`src/rtl/ghost_pkg.sv`:
```
// ghost_pkg: shared types and constants for the ghost movement blocks
// (position update and ghost control).
//   - direction one-hot encodings (RIGHT/UP/DOWN/LEFT)
//   - pixel position widths and default maze tile size
//   - FSM state type; the CAUGHT state only exists when GHOST_RESPAWN_EN is defined
package ghost_pkg;

   localparam int unsigned POS_X_W      = 11;
   localparam int unsigned POS_Y_W      = 10;
   localparam int unsigned DIR_W        = 4;
   localparam int unsigned TILE_DEFAULT = 16;

   typedef logic [DIR_W-1:0]   dir_t;
   typedef logic [POS_X_W-1:0] pos_x_t;
   typedef logic [POS_Y_W-1:0] pos_y_t;

   localparam dir_t DIR_RIGHT = 4'b0001;
   localparam dir_t DIR_UP    = 4'b0010;
   localparam dir_t DIR_DOWN  = 4'b0100;
   localparam dir_t DIR_LEFT  = 4'b1000;

`ifdef GHOST_RESPAWN_EN
   typedef enum logic [1:0] {
      ST_SAMPLE = 2'd0,
      ST_MOVE   = 2'd1,
      ST_CAUGHT = 2'd2
   } state_t;
`else
   typedef enum logic {
      ST_SAMPLE = 1'b0,
      ST_MOVE   = 1'b1
   } state_t;
`endif

   // True when exactly one request bit is set.
   function automatic logic is_one_hot(input dir_t d);
      return (d != '0) && ((d & (d - DIR_W'(1))) == '0);
   endfunction

endpackage : ghost_pkg

```
`src/rtl/ghost_pos_update_if.sv`:
```
// ghost_pos_update_if: bundle between ghost control (master) and the ghost
// position updater (slave).
//   master drives: enable, move_tick, move_direction, pacman_curr_pos_x/y
//   slave drives : ghost_curr_pos_x/y, prev_direction, caught
interface ghost_pos_update_if;
   import ghost_pkg::*;

   logic   enable;
   logic   move_tick;
   dir_t   move_direction;
   pos_x_t pacman_curr_pos_x;
   pos_y_t pacman_curr_pos_y;
   pos_x_t ghost_curr_pos_x;
   pos_y_t ghost_curr_pos_y;
   dir_t   prev_direction;
   logic   caught;

   modport master (
      output enable, move_tick, move_direction, pacman_curr_pos_x, pacman_curr_pos_y,
      input  ghost_curr_pos_x, ghost_curr_pos_y, prev_direction, caught
   );

   modport slave (
      input  enable, move_tick, move_direction, pacman_curr_pos_x, pacman_curr_pos_y,
      output ghost_curr_pos_x, ghost_curr_pos_y, prev_direction, caught
   );

endinterface : ghost_pos_update_if

```
`src/rtl/ghost_collide.sv`:
```
// ghost_collide: combinational ghost/pacman overlap test.
// Overlap when both absolute pixel distances are below one tile.
//   gx_i/gy_i  : ghost position
//   px_i/py_i  : pacman position
//   overlap_c  : combinational overlap flag
module ghost_collide
   import ghost_pkg::*;
#(
   parameter int unsigned TILE = TILE_DEFAULT
) (
   input  pos_x_t gx_i,
   input  pos_x_t px_i,
   input  pos_y_t gy_i,
   input  pos_y_t py_i,
   output logic   overlap_c
);

   pos_x_t dx_c;
   pos_y_t dy_c;

   always_comb begin
      dx_c      = (gx_i >= px_i) ? (gx_i - px_i) : (px_i - gx_i);
      dy_c      = (gy_i >= py_i) ? (gy_i - py_i) : (py_i - gy_i);
      overlap_c = (32'(dx_c) < TILE) && (32'(dy_c) < TILE);
   end

endmodule : ghost_collide

```
`src/rtl/ghost_pos_update.sv`:
```
// ghost_pos_update: tile-granular ghost movement with tunnel wrap on x and a
// registered ghost/pacman overlap flag.
//   clk, reset : clock, synchronous active-high reset
//   bus.slave  : enable/move_tick/move_direction/pacman position in,
//                ghost position/prev_direction/caught out (all registered)
// A one-hot request in SAMPLE commits the ghost to a full TILE move; requests
// are ignored until the tile completes. TILE must be a multiple of STEP.
// Optional: define GHOST_RESPAWN_EN to add the CAUGHT state, which freezes the
// ghost for RESPAWN_TICKS move ticks and then sends it home.
module ghost_pos_update
   import ghost_pkg::*;
#(
   parameter pos_x_t      START_X       = 11'd320,
   parameter pos_y_t      START_Y       = 10'd240,
   parameter int unsigned TILE          = TILE_DEFAULT,
   parameter int unsigned STEP          = 1,
   parameter pos_x_t      X_MAX         = 11'd639,
   parameter int unsigned RESPAWN_TICKS = 60
) (
   input logic               clk,
   input logic               reset,
   ghost_pos_update_if.slave bus
);

   localparam int unsigned OFF_W = $clog2(TILE + 1);
   localparam int unsigned XE_W  = POS_X_W + 1;

   state_t             state_q, state_d;
   dir_t               cur_dir_q, cur_dir_d;
   dir_t               prev_q, prev_d;
   logic [OFF_W-1:0]   offset_q, offset_d;
   pos_x_t             x_q, x_d;
   pos_y_t             y_q, y_d;
   logic               caught_q;
   logic               overlap_c;
   logic               tick_c;
   logic               mv_go_c;
   logic               mv_en_c;
   dir_t               mv_dir_c;
   logic [OFF_W-1:0]   off_step_c;

   // x step with tunnel wrap at both screen edges
   function automatic pos_x_t step_x(input pos_x_t x, input dir_t d);
      logic [XE_W-1:0] xe;
      xe     = XE_W'(x);
      step_x = x;
      if (d == DIR_RIGHT) begin
         if (xe + XE_W'(STEP) > XE_W'(X_MAX))
            step_x = POS_X_W'(xe + XE_W'(STEP) - XE_W'(X_MAX) - XE_W'(1));
         else
            step_x = POS_X_W'(xe + XE_W'(STEP));
      end else if (d == DIR_LEFT) begin
         if (xe < XE_W'(STEP))
            step_x = POS_X_W'(XE_W'(X_MAX) + XE_W'(1) - XE_W'(STEP) + xe);
         else
            step_x = POS_X_W'(xe - XE_W'(STEP));
      end
   endfunction

   // y step, no wrap
   function automatic pos_y_t step_y(input pos_y_t y, input dir_t d);
      step_y = y;
      if (d == DIR_UP)        step_y = y - POS_Y_W'(STEP);
      else if (d == DIR_DOWN) step_y = y + POS_Y_W'(STEP);
   endfunction

   ghost_collide #(.TILE(TILE)) u_collide (
      .gx_i      (x_q),
      .px_i      (bus.pacman_curr_pos_x),
      .gy_i      (y_q),
      .py_i      (bus.pacman_curr_pos_y),
      .overlap_c (overlap_c)
   );

   // Movement qualifiers: SAMPLE takes a fresh one-hot request, MOVE keeps cur_dir
   always_comb begin
      tick_c     = bus.enable && bus.move_tick;
      mv_dir_c   = (state_q == ST_MOVE) ? cur_dir_q : bus.move_direction;
      mv_go_c    = tick_c && ((state_q == ST_MOVE) ||
                              ((state_q == ST_SAMPLE) && is_one_hot(bus.move_direction)));
      off_step_c = ((state_q == ST_MOVE) ? offset_q : '0) + OFF_W'(STEP);
   end

`ifdef GHOST_RESPAWN_EN
   localparam int unsigned RC_W = $clog2(RESPAWN_TICKS + 1);

   logic            caught_hist_q;
   logic [RC_W-1:0] resp_cnt_q, resp_cnt_d;
   logic            catch_c;

   // Rising edge of registered caught while the ghost is free to move
   assign catch_c = bus.enable && caught_q && !caught_hist_q &&
                    ((state_q == ST_SAMPLE) || (state_q == ST_MOVE));
   assign mv_en_c = mv_go_c && !catch_c;
`else
   assign mv_en_c = mv_go_c;
`endif

   // Next-state and datapath updates
   always_comb begin
      state_d   = state_q;
      cur_dir_d = cur_dir_q;
      prev_d    = prev_q;
      offset_d  = offset_q;
      x_d       = x_q;
      y_d       = y_q;
`ifdef GHOST_RESPAWN_EN
      resp_cnt_d = resp_cnt_q;
`endif

      if (mv_en_c) begin
         cur_dir_d = mv_dir_c;
         x_d       = step_x(x_q, mv_dir_c);
         y_d       = step_y(y_q, mv_dir_c);
         if (off_step_c == OFF_W'(TILE)) begin
            offset_d = '0;
            prev_d   = mv_dir_c;
            state_d  = ST_SAMPLE;
         end else begin
            offset_d = off_step_c;
            state_d  = ST_MOVE;
         end
      end

`ifdef GHOST_RESPAWN_EN
      if (catch_c) begin
         state_d    = ST_CAUGHT;
         resp_cnt_d = '0;
      end

      if ((state_q == ST_CAUGHT) && tick_c) begin
         if (resp_cnt_q == RC_W'(RESPAWN_TICKS - 1)) begin
            resp_cnt_d = '0;
            x_d        = START_X;
            y_d        = START_Y;
            prev_d     = DIR_UP;
            offset_d   = '0;
            state_d    = ST_SAMPLE;
         end else begin
            resp_cnt_d = resp_cnt_q + RC_W'(1);
         end
      end
`endif
   end

   // State and position registers; caught samples every cycle regardless of enable
   always_ff @(posedge clk) begin
      if (reset) begin
         state_q   <= ST_SAMPLE;
         cur_dir_q <= DIR_UP;
         prev_q    <= DIR_UP;
         offset_q  <= '0;
         x_q       <= START_X;
         y_q       <= START_Y;
         caught_q  <= 1'b0;
      end else begin
         state_q   <= state_d;
         cur_dir_q <= cur_dir_d;
         prev_q    <= prev_d;
         offset_q  <= offset_d;
         x_q       <= x_d;
         y_q       <= y_d;
         caught_q  <= overlap_c;
      end
   end

`ifdef GHOST_RESPAWN_EN
   always_ff @(posedge clk) begin
      if (reset) begin
         caught_hist_q <= 1'b0;
         resp_cnt_q    <= '0;
      end else begin
         caught_hist_q <= caught_q;
         resp_cnt_q    <= resp_cnt_d;
      end
   end
`endif

   assign bus.ghost_curr_pos_x = x_q;
   assign bus.ghost_curr_pos_y = y_q;
   assign bus.prev_direction   = prev_q;
   assign bus.caught           = caught_q;

endmodule : ghost_pos_update

```
`src/flat_wrapper.sv`:
```
// flat-port wrapper written by rule: the top's interface ports become plain ports
module ghost_pos_update_flat import ghost_pkg::*;
#(
   parameter pos_x_t      START_X       = 11'd320,
   parameter pos_y_t      START_Y       = 10'd240,
   parameter int unsigned TILE          = TILE_DEFAULT,
   parameter int unsigned STEP          = 1,
   parameter pos_x_t      X_MAX         = 11'd639,
   parameter int unsigned RESPAWN_TICKS = 60
)
  (clk, reset, bus_enable, bus_move_tick, bus_move_direction, bus_pacman_curr_pos_x, bus_pacman_curr_pos_y, bus_ghost_curr_pos_x, bus_ghost_curr_pos_y, bus_prev_direction, bus_caught);
  ghost_pos_update_if bus_i ();
  input logic clk;
  input logic reset;
  input wire logic [$bits(bus_i.enable)-1:0] bus_enable;
  input wire logic [$bits(bus_i.move_tick)-1:0] bus_move_tick;
  input wire logic [$bits(bus_i.move_direction)-1:0] bus_move_direction;
  input wire logic [$bits(bus_i.pacman_curr_pos_x)-1:0] bus_pacman_curr_pos_x;
  input wire logic [$bits(bus_i.pacman_curr_pos_y)-1:0] bus_pacman_curr_pos_y;
  output wire logic [$bits(bus_i.ghost_curr_pos_x)-1:0] bus_ghost_curr_pos_x;
  output wire logic [$bits(bus_i.ghost_curr_pos_y)-1:0] bus_ghost_curr_pos_y;
  output wire logic [$bits(bus_i.prev_direction)-1:0] bus_prev_direction;
  output wire logic [$bits(bus_i.caught)-1:0] bus_caught;
  assign bus_i.enable = bus_enable;
  assign bus_i.move_tick = bus_move_tick;
  assign bus_i.move_direction = bus_move_direction;
  assign bus_i.pacman_curr_pos_x = bus_pacman_curr_pos_x;
  assign bus_i.pacman_curr_pos_y = bus_pacman_curr_pos_y;
  assign bus_ghost_curr_pos_x = bus_i.ghost_curr_pos_x;
  assign bus_ghost_curr_pos_y = bus_i.ghost_curr_pos_y;
  assign bus_prev_direction = bus_i.prev_direction;
  assign bus_caught = bus_i.caught;
  ghost_pos_update #(.START_X(START_X), .START_Y(START_Y), .TILE(TILE), .STEP(STEP), .X_MAX(X_MAX), .RESPAWN_TICKS(RESPAWN_TICKS)) u_core (.clk(clk), .reset(reset), .bus(bus_i));
endmodule
```
`config.mk`:
```
export PLATFORM = ihp-sg13g2
export DESIGN_NAME = ghost_pos_update_flat
export DESIGN_NICKNAME = d
export VERILOG_FILES = /design/src/rtl/ghost_pkg.sv /design/src/rtl/ghost_pos_update_if.sv /design/src/rtl/ghost_collide.sv /design/src/rtl/ghost_pos_update.sv /design/src/flat_wrapper.sv
export SDC_FILE = /design/constraint.sdc
export NUM_CORES = 1
export LEC_CHECK = 0
export BUFFER_PORTS_ARGS = -buffer_cell sg13g2_buf_2
export CAP_MARGIN = 25
export CORE_MARGIN = 35
export CORE_UTILIZATION = 61
export DETAILED_ROUTE_END_ITERATION = 12
export PLACE_DENSITY = 0.8
export SYNTH_ARGS = -nofsm -noshare
export SYNTH_HDL_FRONTEND = slang
export SYNTH_SLANG_ARGS = --single-unit
```
`constraint.sdc`:
```
create_clock -name clk -period 2.4 [get_ports clk]
set_input_delay 0.24 -clock clk [delete_from_list [all_inputs] [get_ports clk]]
set_output_delay 0.24 -clock clk [all_outputs]
set_load 0.1 [all_outputs]
```
==> results.md, run 1 <==
- RSZ-0062 raised after global routing: no
- Initial Utilization: 65.1%
- Initial antenna violation count: 0
- Cell Area, Synth: slightly above 0.007 mm^2
- P&R area growth vs syn: 7.26%
- Total net switching power: roughly 0.00027 W
- N_diodes: 0
- CP Class: flip-flop to flip-flop
- Overflow after GRT: 0
- Crit path DAT: 2.36 ns
- Max-Slew Margin vs Limit: between 70 and 80%
- Syn avg cell area: 12.8 um^2
- Max-fanout violation count: 0
- I/O Pins: 55
- First-pass GRT wire length: between 20000 and 25000 um
- Setup-failing EPs final: 0
- Top cells by count, synth: nor2_1 (72), o21ai_1 (47), a21oi_1 (43)
- Final Hold Fails: 0
- Share of cells above drive strength 1: a little under an eighth
- Int Pwr: 0.00103 W
- Site Rows: 27
- DRC Markers: 0
- CTS tree: built
- P_leak: 238 nW
- Metal3 WL: 6140 um
- Net Sw Frac: 21.0%
- Clock power share: a little over a fifth
- Synth top area cells: dfrbpq_1 (25%), nor2_1 (7.3%), o21ai_1 (5.9%)
- Max Freq: 443 MHz
- Sink Count: 36
- PostCTS Resize Cnt: 0
- Crit start category: flip-flop
- DIE WIDTH: 178 um
- Outcome: complete, no violations
- FF+latch count, synth: 36
- DRT Metal2 WL: 8190 um
- Max Cap Violations: 0
- Clock Skews: 0.00409 ns
- Primary FF master, synth: dfrbpq_1
- Global placer's final weighted congestion: 0.516
- Number of global-route vias before repair: ~3900
- Post-synth top area cell: dfrbpq_1
- Total negative slack: 0 ns
- Clk slew on worst S/H paths: 0.04 ns
- Worst setup EP type: flip-flop
- # Taps: 0
- Max-slew violation count: 0
- DRT iter0 DRCs: 282
- Dpl hpwl: 12400 um
- Pre-CTS setup slack: 0.123 ns
- Worst slew pin tran: between 0.5 and 0.6 ns
- Yosys cell types: 39
- Clock latency on the worst-skew pair: about 0.23 ns
- Share of the synthesized area in the top cell type: 24.6%
- Port bufs: 54
- Synthesis Warnings: 1
- Crit path time final: 2.26 ns
- Worst setup margin: 0.142 ns
- Post-CTS Setup Repair Bufs: 0
- Crit-path max FO: 8
- Metal4 wire len: 433 um
- Post-synthesis cell count: 562
- Combinational power share: around 17%
- Clock Root Buffer: buf_4
- H-tree depth: 3
- Hold_sp: reset
- Fin crit share: 94.1%
- Die ar.: 0.0318 mm^2
- Power per cell area: 170 mW/mm^2
- Hold WC Path Type: input pin to flip-flop
- ANT nets after route: 0
- Number of buffers created by CTS: 9
- Most common cell in the synthesized netlist: nor2_1
- DR vias/cell: 6.20
- Hold buffers post-CTS: 0
- Detailed Route WL: 14800 um
- Number of nets in the layout: 677
- Gr usage total: under 10%
- Crit. Startpoint: u_core.bus.ghost_curr_pos_y[7]$_SDFFE_PP1P_
- Via count: 4032
- Flop pwr share: slightly above 60%
- Chip Height: 178 um
- Max Root-Sink Buffers: 2
- Critical path required time: 2.50 ns
- R2R Path Start: u_core.bus.ghost_curr_pos_y[7]$_SDFFE_PP1P_
- Core area: 0.0110 mm^2
- Largest net degree at the start of global routing: 9
- Total iterations of the first detailed-routing run: 4
- Avg WL per Cell: 22.7 um
- Seq/Total Area, Yosys: 24.6%
- Peak supply drop: between 1500 and 2000 uV
state kept, by name, summed over array words and instances (netlist names):
register                     flops
u_core.bus.ghost_curr_pos_y     10
u_core.bus.caught                1
u_core.state_q                   1
u_core.cur_dir_q                 4
u_core.bus.prev_direction        4
u_core.offset_q                  5
u_core.bus.ghost_curr_pos_x     11
per-layer routing:
metal   vias to the layer above  share of wire, %  GRT usage (%)
Metal1                     2125                 -              -
Metal2                     1783                55           16.4
Metal3                      122                42           9.22
Metal4                        2               2.9         0.0697
Metal5                        -             0.088              0
layout make-up:
cell class,count,area (um^2)
inverter,27,149
tie,36,261
multi-input combinational,452,4640
sequential,36,1760
timing repair buffer,86,722
clock inverter,4,21.8
fill,576,3330
clock buffer,9,131
placed cells by master (no fill, tap or decap), types with 5 or more instances in the layout:
cell type,count
dfrbpq_1,36
buf_4,9
nand2b_1,27
buf_1,32
nor4_1,6
nand4_1,11
and3_1,10
xnor2_1,23
a21oi_1,43
nand3b_1,7
a21o_1,13
nand3_1,10
inv_1,30
nor3_1,26
buf_2,54
a22oi_1,5
and2_1,6
a221oi_1,27
nand2_1,32
o21ai_1,47
tiehi,36
or2_1,7
nor2_1,72
nor2b_1,36
xor2_1,11
mux2_1,13
per-stage QoR:
step	power (W)	cells	cell area [um^2]	hold slack [ns]	util, %
floorplan	0.000982	597	7430	0.284	-
global placement	0.00102	637	7540	0.294	68.4
detailed placement	0.00103	637	7540	0.298	68.4
CTS	0.00131	650	7690	0.191	69.8
global route	0.00136	650	7690	0.193	69.8
finish	0.00130	650	7690	0.191	69.8
power groups by stage:
stage / logic [W] / clock network, W / registers, W
final: 0.000216 / 0.000284 / 0.000805
after detailed placement: 0.000211 / 0 / 0.000814
after CTS: 0.000212 / 0.000294 / 0.000805
after global routing: 0.000235 / 0.000317 / 0.000805
after global placement: 0.000205 / 0 / 0.000814
after floorplan: 0.000164 / 0 / 0.000819
path summary, 6_finish.rpt:
| check | to | slack [ns] | cells after the start |
|---|---|---|---|
| max | u_core.bus.caught$_SDFF_PP0_ | 0.14 | 12 |
| min | u_core.cur_dir_q[0]$_SDFFE_PP0P_ | 0.19 | 2 |
| max reg2reg | u_core.bus.caught$_SDFF_PP0_ | 0.14 | 12 |
| min reg2reg | u_core.cur_dir_q[0]$_SDFFE_PP0P_ | 0.31 | 2 |
critical path: stages, from the launching register on:
cell and delay, ns:
dfrbpq_1 0.27, nor2b_2 0.20, nor3_1 0.07, a221oi_1 0.28
nor2_1 0.12, a221oi_1 0.31, buf_1 0.20, buf_1 0.16
nor3_1 0.08, a221oi_1 0.16, nand4_1 0.15, nand4_1 0.09
nor4_2 0.05
cell families after synthesis:
kind of cell | share of synthesized area [%]
buffers and inverters | 10.5
XOR/XNOR | 6.88
AND/OR/NAND/NOR | 33.9
multiplexers | 3.85
AO/OA/AOI/OAI | 20.1
flip-flops | 24.6
other | 0.101
No activity file was read; power rests on OpenSTA's default activity.
==> inputs of run 2 (changes only) <==
Settings changed: CORE_UTILIZATION 61 to 62, CTS_BUF_LIST set to sg13g2_buf_2, PLACE_DENSITY 0.8 to 0.81.
==> run 2 against run 1 <==
  * Flip-flop and latch count stayed put
  * Clock-buffer cell count unchanged
  * Global-route usage is 0.10 points higher
  * Wire length rose by 2.9%
  * Combinational power is essentially flat
  * Sequential power is 0.6% lower
  * Clock skew grew 0.014 ns
  * Critical path depth did not move
==> results.md, run 2 (same netlist as run 1, synthesis figures left out) <==
- Overflow after GRT: 0 (unchanged)
- Hold Path Depth: 2 (unchanged)
- Net Sw Frac: 22.2% (+1.2 points)
- Initial antenna violation count: 0 (unchanged)
- Gr usage total: 6.33% (+0.10 points)
- Global placer's final weighted congestion: 0.514 (-0.33%)
- Die ar.: 0.0315 mm^2 (-0.98%)
- R2R cell count: 12 (unchanged)
- Peak supply drop: 2620 uV (+45%)
- PostCTS Resize Cnt: 0 (unchanged)
- Hold buffers post-CTS: 0 (unchanged)
- H-tree depth: 3 (unchanged)
- Largest register FFs: 11 (unchanged)
- Sink Count: 36 (unchanged)
- Number of buffers created by CTS: 9 (unchanged)
- Total negative slack: 0 ns (unchanged)
- Cell Chain, Critical Path: nand2b_1, a221oi_1, a21o_2, nand4_1, a221oi_1, buf_1, buf_1, inv_1, mux2_1, and3_1, nand4_1, nor4_2
- N_diodes: 0 (unchanged)
- Setup-failing EPs final: 0 (unchanged)
- # Taps: 0 (unchanged)
- Flop pwr share: 64.7% (+3.0 points)
- Worst setup EP type: flip-flop
- Clock power share: 17.9% (-3.8 points)
- RSZ-0062 raised after global routing: no
- Total net switching power: 0.000275 W (+0.40%)
- Area post-placement: 0.00753 mm^2 (about the same)
- Max-Slew Margin vs Limit: 73.9% (-3.7 points)
- Dpl hpwl: 12400 um (-0.17%)
- Max Cap Violations: 0 (unchanged)
- Detailed Route WL: 15200 um (+2.9%)
- CP delay by family, top: simple AND/OR/NAND/NOR gates
- Core area: 0.0109 mm^2 (-0.89%)
- Crit-path max FO: 8 (unchanged)
- Outcome: complete, no violations
- Chip Height: 178 um (-0.49%)
- Max-slew violation count: 0 (unchanged)
- Most frequent cells in the layout: nor2_1 (72), buf_2 (63), o21ai_1 (47), a21oi_1 (43)
- Via count: 4122 (+2.2%)
- Clk slew on worst S/H paths: 0.08 ns (+0.04 ns)
- Fill cell total of the finished layout: 581 (+0.87%)
- DRC Markers: 0 (unchanged)
- Crit path DAT: 2.38 ns (+0.02 ns)
- CTS tree: built
- Critical path's largest stage delay: 0.24 ns (-0.07 ns)
- Final Hold Fails: 0 (unchanged)
- Share of cells above drive strength 1: 11.9% (+0.018 points)
- DRT iter0 DRCs: 265 (-6.0%)
- Finished Cell Area: 0.00764 mm^2 (-0.73%)
- Worst path slowest cell: dfrbpq_1
- DR vias/cell: 6.35 (+2.4%)
- DIE WIDTH: 178 um (-0.49%)
- P_leak: 232 nW (-2.5%)
- Total iterations of the first detailed-routing run: 4 (unchanged)
- Critical path required time: 2.53 ns (+0.03 ns)
- Clock Skews: 0.0182 ns (+0.0141 ns)
- Site Rows: 27 (unchanged)
- Worst slew pin tran: 0.654 ns (+0.0928 ns)
- Clock Root Buffer: buf_2
- Number of nets in the layout: 676 (-0.15%)
- Post-CTS Setup Repair Bufs: 0 (unchanged)
- Number of global-route vias before repair: 3896 (-0.66%)
- P&R area growth vs syn: 6.48%
- Clock latency on the worst-skew pair: 0.26 ns (+0.03 ns)
- Max Freq: 445 MHz (+0.51%)
- Initial Utilization: 65.7% (+0.58 points)
- Avg WL per Cell: 23.4 um (+3.0%)
- Combinational power share: 17.4% (+0.9 points)
- Worst path depth: 12 (unchanged)
- Fin crit share: 93.6% (-0.48 points)
- First-pass GRT wire length: 23800 um (+0.80%)
- CP Buf/Inv Count: 3 (+1)
- CP Class: flip-flop to flip-flop
- Crit path time final: 2.25 ns (-0.0115 ns)
- I/O Pins: 55 (unchanged)
- Crit start category: flip-flop
- Int Pwr: 0.000962 W (-6.6%)
- Port bufs: 54 (unchanged)
- Hold WC Path Type: input pin to flip-flop
- Max Root-Sink Buffers: 2 (unchanged)
- ANT nets after route: 0 (unchanged)
- Power per cell area: 162 mW/mm^2 (-4.4%)
- Max-fanout violation count: 0 (unchanged)
- Largest net degree at the start of global routing: 9 (unchanged)
- Leading cell type in the layout, fill and taps excluded: nor2_1
-- run 2: final cells by class --
type                       instances  area (um^2)  area share, %
multi-input combinational        452         4640           60.8
sequential                        36         1760           23.1
timing repair buffer              85          715           9.36
tie                               36          261           3.42
inverter                          27          149           1.95
clock buffer                       9         81.6           1.07
clock inverter                     4         21.8          0.285
-- run 2: worst paths after layout --
| check | from | endpoint | slack (ns) |
|---|---|---|---|
| worst max-delay path | u_core.bus.ghost_curr_pos_y[1]$_SDFFE_PP0P_ | u_core.bus.caught$_SDFF_PP0_ | 0.15 |
| worst min-delay path | reset | u_core.offset_q[1]$_SDFFE_PP0P_ | 0.17 |
| worst max register to register | u_core.bus.ghost_curr_pos_y[1]$_SDFFE_PP0P_ | u_core.bus.caught$_SDFF_PP0_ | 0.15 |
| worst min register to register | u_core.bus.prev_direction[0]$_SDFFE_PP0P_ | u_core.bus.prev_direction[0]$_SDFFE_PP0P_ | 0.32 |
-- run 2: power by group through the flow --
| stage | sequential, W | clock (W) | combinational (W) |
|---|---|---|---|
| floorplan | 0.000819 | 0 | 0.000164 |
| global placement | 0.000814 | 0 | 0.000205 |
| detailed placement | 0.000814 | 0 | 0.000211 |
| CTS | 0.000800 | 0.000230 | 0.000212 |
| global route | 0.000798 | 0.000258 | 0.000236 |
| finish | 0.000800 | 0.000221 | 0.000216 |
-- run 2: layer usage --
| layer | vias up | wire length [um] | share of wire, % | GRT usage, % |
|---|---|---|---|---|
| Metal1 | 2111 | - | - | - |
| Metal2 | 1862 | 8310 | 55 | 16.7 |
| Metal5 | - | 27 | 0.18 | 0 |
| Metal4 | 3 | 589 | 3.9 | 0.0701 |
| Metal3 | 146 | 6270 | 41 | 9.35 |
-- run 2: per-stage QoR --
step           total power (W)  hold slack, ns  util, %  cells  setup slack [ns]
2_1_floorplan         0.000982           0.284        -    597             0.115
3_3_place_gp           0.00102           0.296     69.0    636             0.275
3_5_place_dp           0.00103           0.303     69.0    636             0.148
4_1_cts                0.00124           0.158     69.9    649             0.194
5_1_grt                0.00129           0.140     69.9    649           0.00509
6_report               0.00124           0.170     69.9    649             0.153
==> inputs of run 3 (changes only) <==
Settings changed: ABC_AREA set to 1, CORE_UTILIZATION 62 to 61, SKIP_LAST_GASP set to 1.
==> run 3 against run 2 <==
  * Sequential power up 0.7%
  * Clock skew down 0.0047 ns
  * First-iteration DRC count decreased by 20%
  * Worst setup slack improved by 0.20 ns
  * Critical path depth increased by 8
  * Flip-flop and latch count unchanged
  * Utilization is 2.0 points higher
  * Non-clock buffer count decreased by 17
  * Design area is 5.0% lower
==> results.md, run 3 <==
- Outcome: complete, no violations
- Synthesis Warnings: 1 (unchanged)
- Most crowded layer after global routing: Metal2
- Leading cell type in the layout, fill and taps excluded: nand2_1
- Core area: 0.0101 mm^2 (-7.6%)
- N_diodes: 0 (unchanged)
- Crit path DAT: 2.19 ns (-0.19 ns)
- Dpl hpwl: 11400 um (-8.0%)
- Max Freq: 488 MHz (+9.6%)
- Worst setup EP type: flip-flop
- Combinational power share: 18.5% (+1.1 points)
- ANT nets after route: 0 (unchanged)
- Crit-path max FO: 8 (unchanged)
- Hold WC Path Type: input pin to flip-flop
- DRT iter0 DRCs: 212 (-20%)
- Clock Skews: 0.0135 ns (-0.00470 ns)
- Initial antenna violation count: 0 (unchanged)
- Share of the synthesized area in the top cell type: 27.2% (+2.6 points)
- # Taps: 0 (unchanged)
- Worst hold slack: 0.258 ns (+0.0883 ns)
- Net Sw Frac: 23.9% (+1.7 points)
- Post-CTS Setup Repair Bufs: 0 (unchanged)
- Post-synth top area cell: dfrbpq_1
- Largest register FFs: 11 (unchanged)
- Sink Count: 36 (unchanged)
- Setup-failing EPs final: 0 (unchanged)
- Clock Root Buffer: buf_2
- DRT Metal2 WL: 7330 um (-12%)
- Multi-input gate area: 0.00402 mm^2 (-14%)
- RSZ-0062 raised after global routing: no
- Final Hold Fails: 0 (unchanged)
- Metal3 WL: 5840 um (-6.9%)
- Number of global-route vias before repair: 3657 (-6.1%)
- Cell Area, Synth: 0.00648 mm^2 (-9.6%)
- Metal2 Use GR: 15.5% (-1.1 points)
- Most common cell in the synthesized netlist: nand2_1
- Max Cap Violations: 0 (unchanged)
- Avg WL per Cell: 19.9 um (-15%)
- Site Rows: 26 (-3.7%)
- I/O Pins: 55 (unchanged)
- Initial Utilization: 64.2% (-1.5 points)
- CTS tree: built
- Fill cell total of the finished layout: 561 (-3.4%)
- Hold buffers post-CTS: 0 (unchanged)
- Detailed Route WL: 13700 um (-9.7%)
- Chip Height: 173 um (-2.5%)
- Max-Slew Margin vs Limit: 90.4% (+17 points)
- Worst slew pin tran: 0.240 ns (-0.414 ns)
- Die ar.: 0.0300 mm^2 (-5.0%)
- Number of buffers created by CTS: 9 (unchanged)
- Int Pwr: 0.000964 W (+0.16%)
- Overflow after GRT: 0 (unchanged)
- DRC Markers: 0 (unchanged)
- Total power: 0.00127 W (+2.4%)
- CP Class: flip-flop to flip-flop
- Most frequent cells in the layout: nand2_1 (119), inv_1 (87), nor2_1 (66), buf_2 (64), a21oi_1 (57)
- Max-fanout violation count: 0 (unchanged)
- Metal3 Track Usage GR: 9.29% (-0.065 points)
- Total net switching power: 0.000303 W (+10%)
- DIE WIDTH: 173 um (-2.5%)
- Primary FF master, synth: dfrbpq_1
- Post-synthesis cell count: 589 (+4.8%)
- FF+latch area: 0.00176 mm^2 (unchanged)
- Flop pwr share: 63.7% (-1.0 points)
- Clk slew on worst S/H paths: 0.07 ns (about the same)
- Clock latency on the worst-skew pair: 0.25 ns (about the same)
- Gr usage total: 6.05% (-0.28 points)
- Final Util: 71.9% (+2.0 points)
- Power per cell area: 175 mW/mm^2 (+7.7%)
- Total negative slack: 0 ns (unchanged)
- Clock power share: 17.8% (about the same)
- Crit start category: flip-flop
- DR vias/cell: 5.69 (-10%)
- Max-slew violation count: 0 (unchanged)
- Share of cells above drive strength 1: 15.6% (+3.8 points)
- Number of nets in the layout: 718 (+6.2%)
- FF+latch count, synth: 36 (unchanged)
- Fin crit share: 85.4% (-8.2 points)
- First-pass GRT wire length: 22000 um (-7.6%)
- Yosys cell types: 31 (-21%)
- PostCTS Resize Cnt: 0 (unchanged)
- Peak supply drop: 2630 uV (+0.52%)
- Finished Cell Area: 0.00726 mm^2 (-5.0%)
- Seq/Total Area, Yosys: 27.2% (+2.6 points)
- Port bufs: 54 (unchanged)
- Global placer's final weighted congestion: 0.515 (+0.25%)
- Reg2reg setup slack: 0.35 ns (+0.20 ns)
- Top cells by count, synth: nand2_1 (119), inv_1 (83), nor2_1 (66)
- P_leak: 201 nW (-13%)
- Syn avg cell area: 11.0 um^2 (-14%)
- H-tree depth: 3 (unchanged)
- Max Root-Sink Buffers: 2 (unchanged)
- Area post-placement: 0.00715 mm^2 (-5.1%)
- Critical path required time: 2.54 ns (about the same)
- P&R area growth vs syn: 12.0%
- Total iterations of the first detailed-routing run: 4 (unchanged)
- Grt Metal4 use: 0.0287% (-0.041 points)
- Via count: 3931 (-4.6%)
- Crit path time final: 2.05 ns (-0.196 ns)
- Metal4 wire len: 546 um (-7.3%)
- Largest net degree at the start of global routing: 9 (unchanged)
- Synth top area cells: dfrbpq_1 (27%), nand2_1 (13%), a21oi_1 (8.0%)
-- run 3: cell types whose count changed in the layout (fill, tap and decap cells not counted), sizes merged, moves of 16 or more --
cell,delta
a221oi,-23
inv,+62
nand3,+25
nand2,+115
nor2b,-26
a21oi,+16
buf,-17
-- run 3: critical path, stage by stage (launching register included) --
cell and delay (ns):
dfrbpq_1 0.29, buf_1 0.18, inv_8 0.05, nand2_2 0.04, nand2_2 0.09, nor2_2 0.08
nand2_2 0.12, buf_2 0.17, nor2_2 0.08, a21oi_2 0.05, nand2_2 0.05, nand3_1 0.10
nand2_2 0.06, nand2_2 0.06, nand2_2 0.05, nand3_1 0.15, nand3_1 0.09, nand3_1 0.10
nand2_1 0.06, nand2_2 0.05, nor2b_2 0.04
-- run 3: kinds of logic after synthesis --
family | after synthesis | share of synthesized area, %
AO/OA/AOI/OAI | 114 | 16.9
XOR/XNOR | 20 | 4.48
buffers and inverters | 103 | 10.7
flip-flops | 36 | 27.2
other | 1 | 0.112
AND/OR/NAND/NOR | 315 | 40.6
-- run 3: layout make-up --
cell class | count | area share [%]
tie cells | 36 | 3.60
repair buffers | 68 | 8.18
inverters | 89 | 7.13
flip-flops and latches | 36 | 24.3
clock inverters | 4 | 0.300
multi-input cells | 449 | 55.4
clock buffers | 9 | 1.13
-- run 3: final timing paths --
kind	from	endpoint	cells past startpoint
worst max-delay path	u_core.state_q$_SDFFE_PP0P_	u_core.bus.ghost_curr_pos_y[9]$_SDFFE_PP0P_	20
worst min-delay path	bus_enable	u_core.offset_q[0]$_SDFFE_PP0P_	4
worst max register to register	u_core.state_q$_SDFFE_PP0P_	u_core.bus.ghost_curr_pos_y[9]$_SDFFE_PP0P_	20
worst min register to register	u_core.bus.prev_direction[2]$_SDFFE_PP0P_	u_core.bus.prev_direction[2]$_SDFFE_PP0P_	2
-- run 3: per-stage QoR --
stage          cells  worst slack [ns]
3_5_place_dp     678             0.363
2_1_floorplan    624             0.559
3_3_place_gp     678             0.499
4_1_cts          691             0.357
6_report         691             0.349
5_1_grt          691             0.176
-- run 3: metal layers --
layer / up-vias / share of wire [%]
Metal1: 2076 / -
Metal2: 1733 / 53
Metal3: 120 / 43
Metal4: 2 / 4.0
Metal5: - / 0.022
-- run 3: power groups by stage --
stage	combinational (W)	clock (W)	sequential (W)
final	0.000235	0.000225	0.000806
after global routing	0.000263	0.000259	0.000805
after CTS	0.000232	0.000236	0.000806
after detailed placement	0.000231	0	0.000821
after global placement	0.000224	0	0.000821
after floorplan	0.000167	0	0.000832
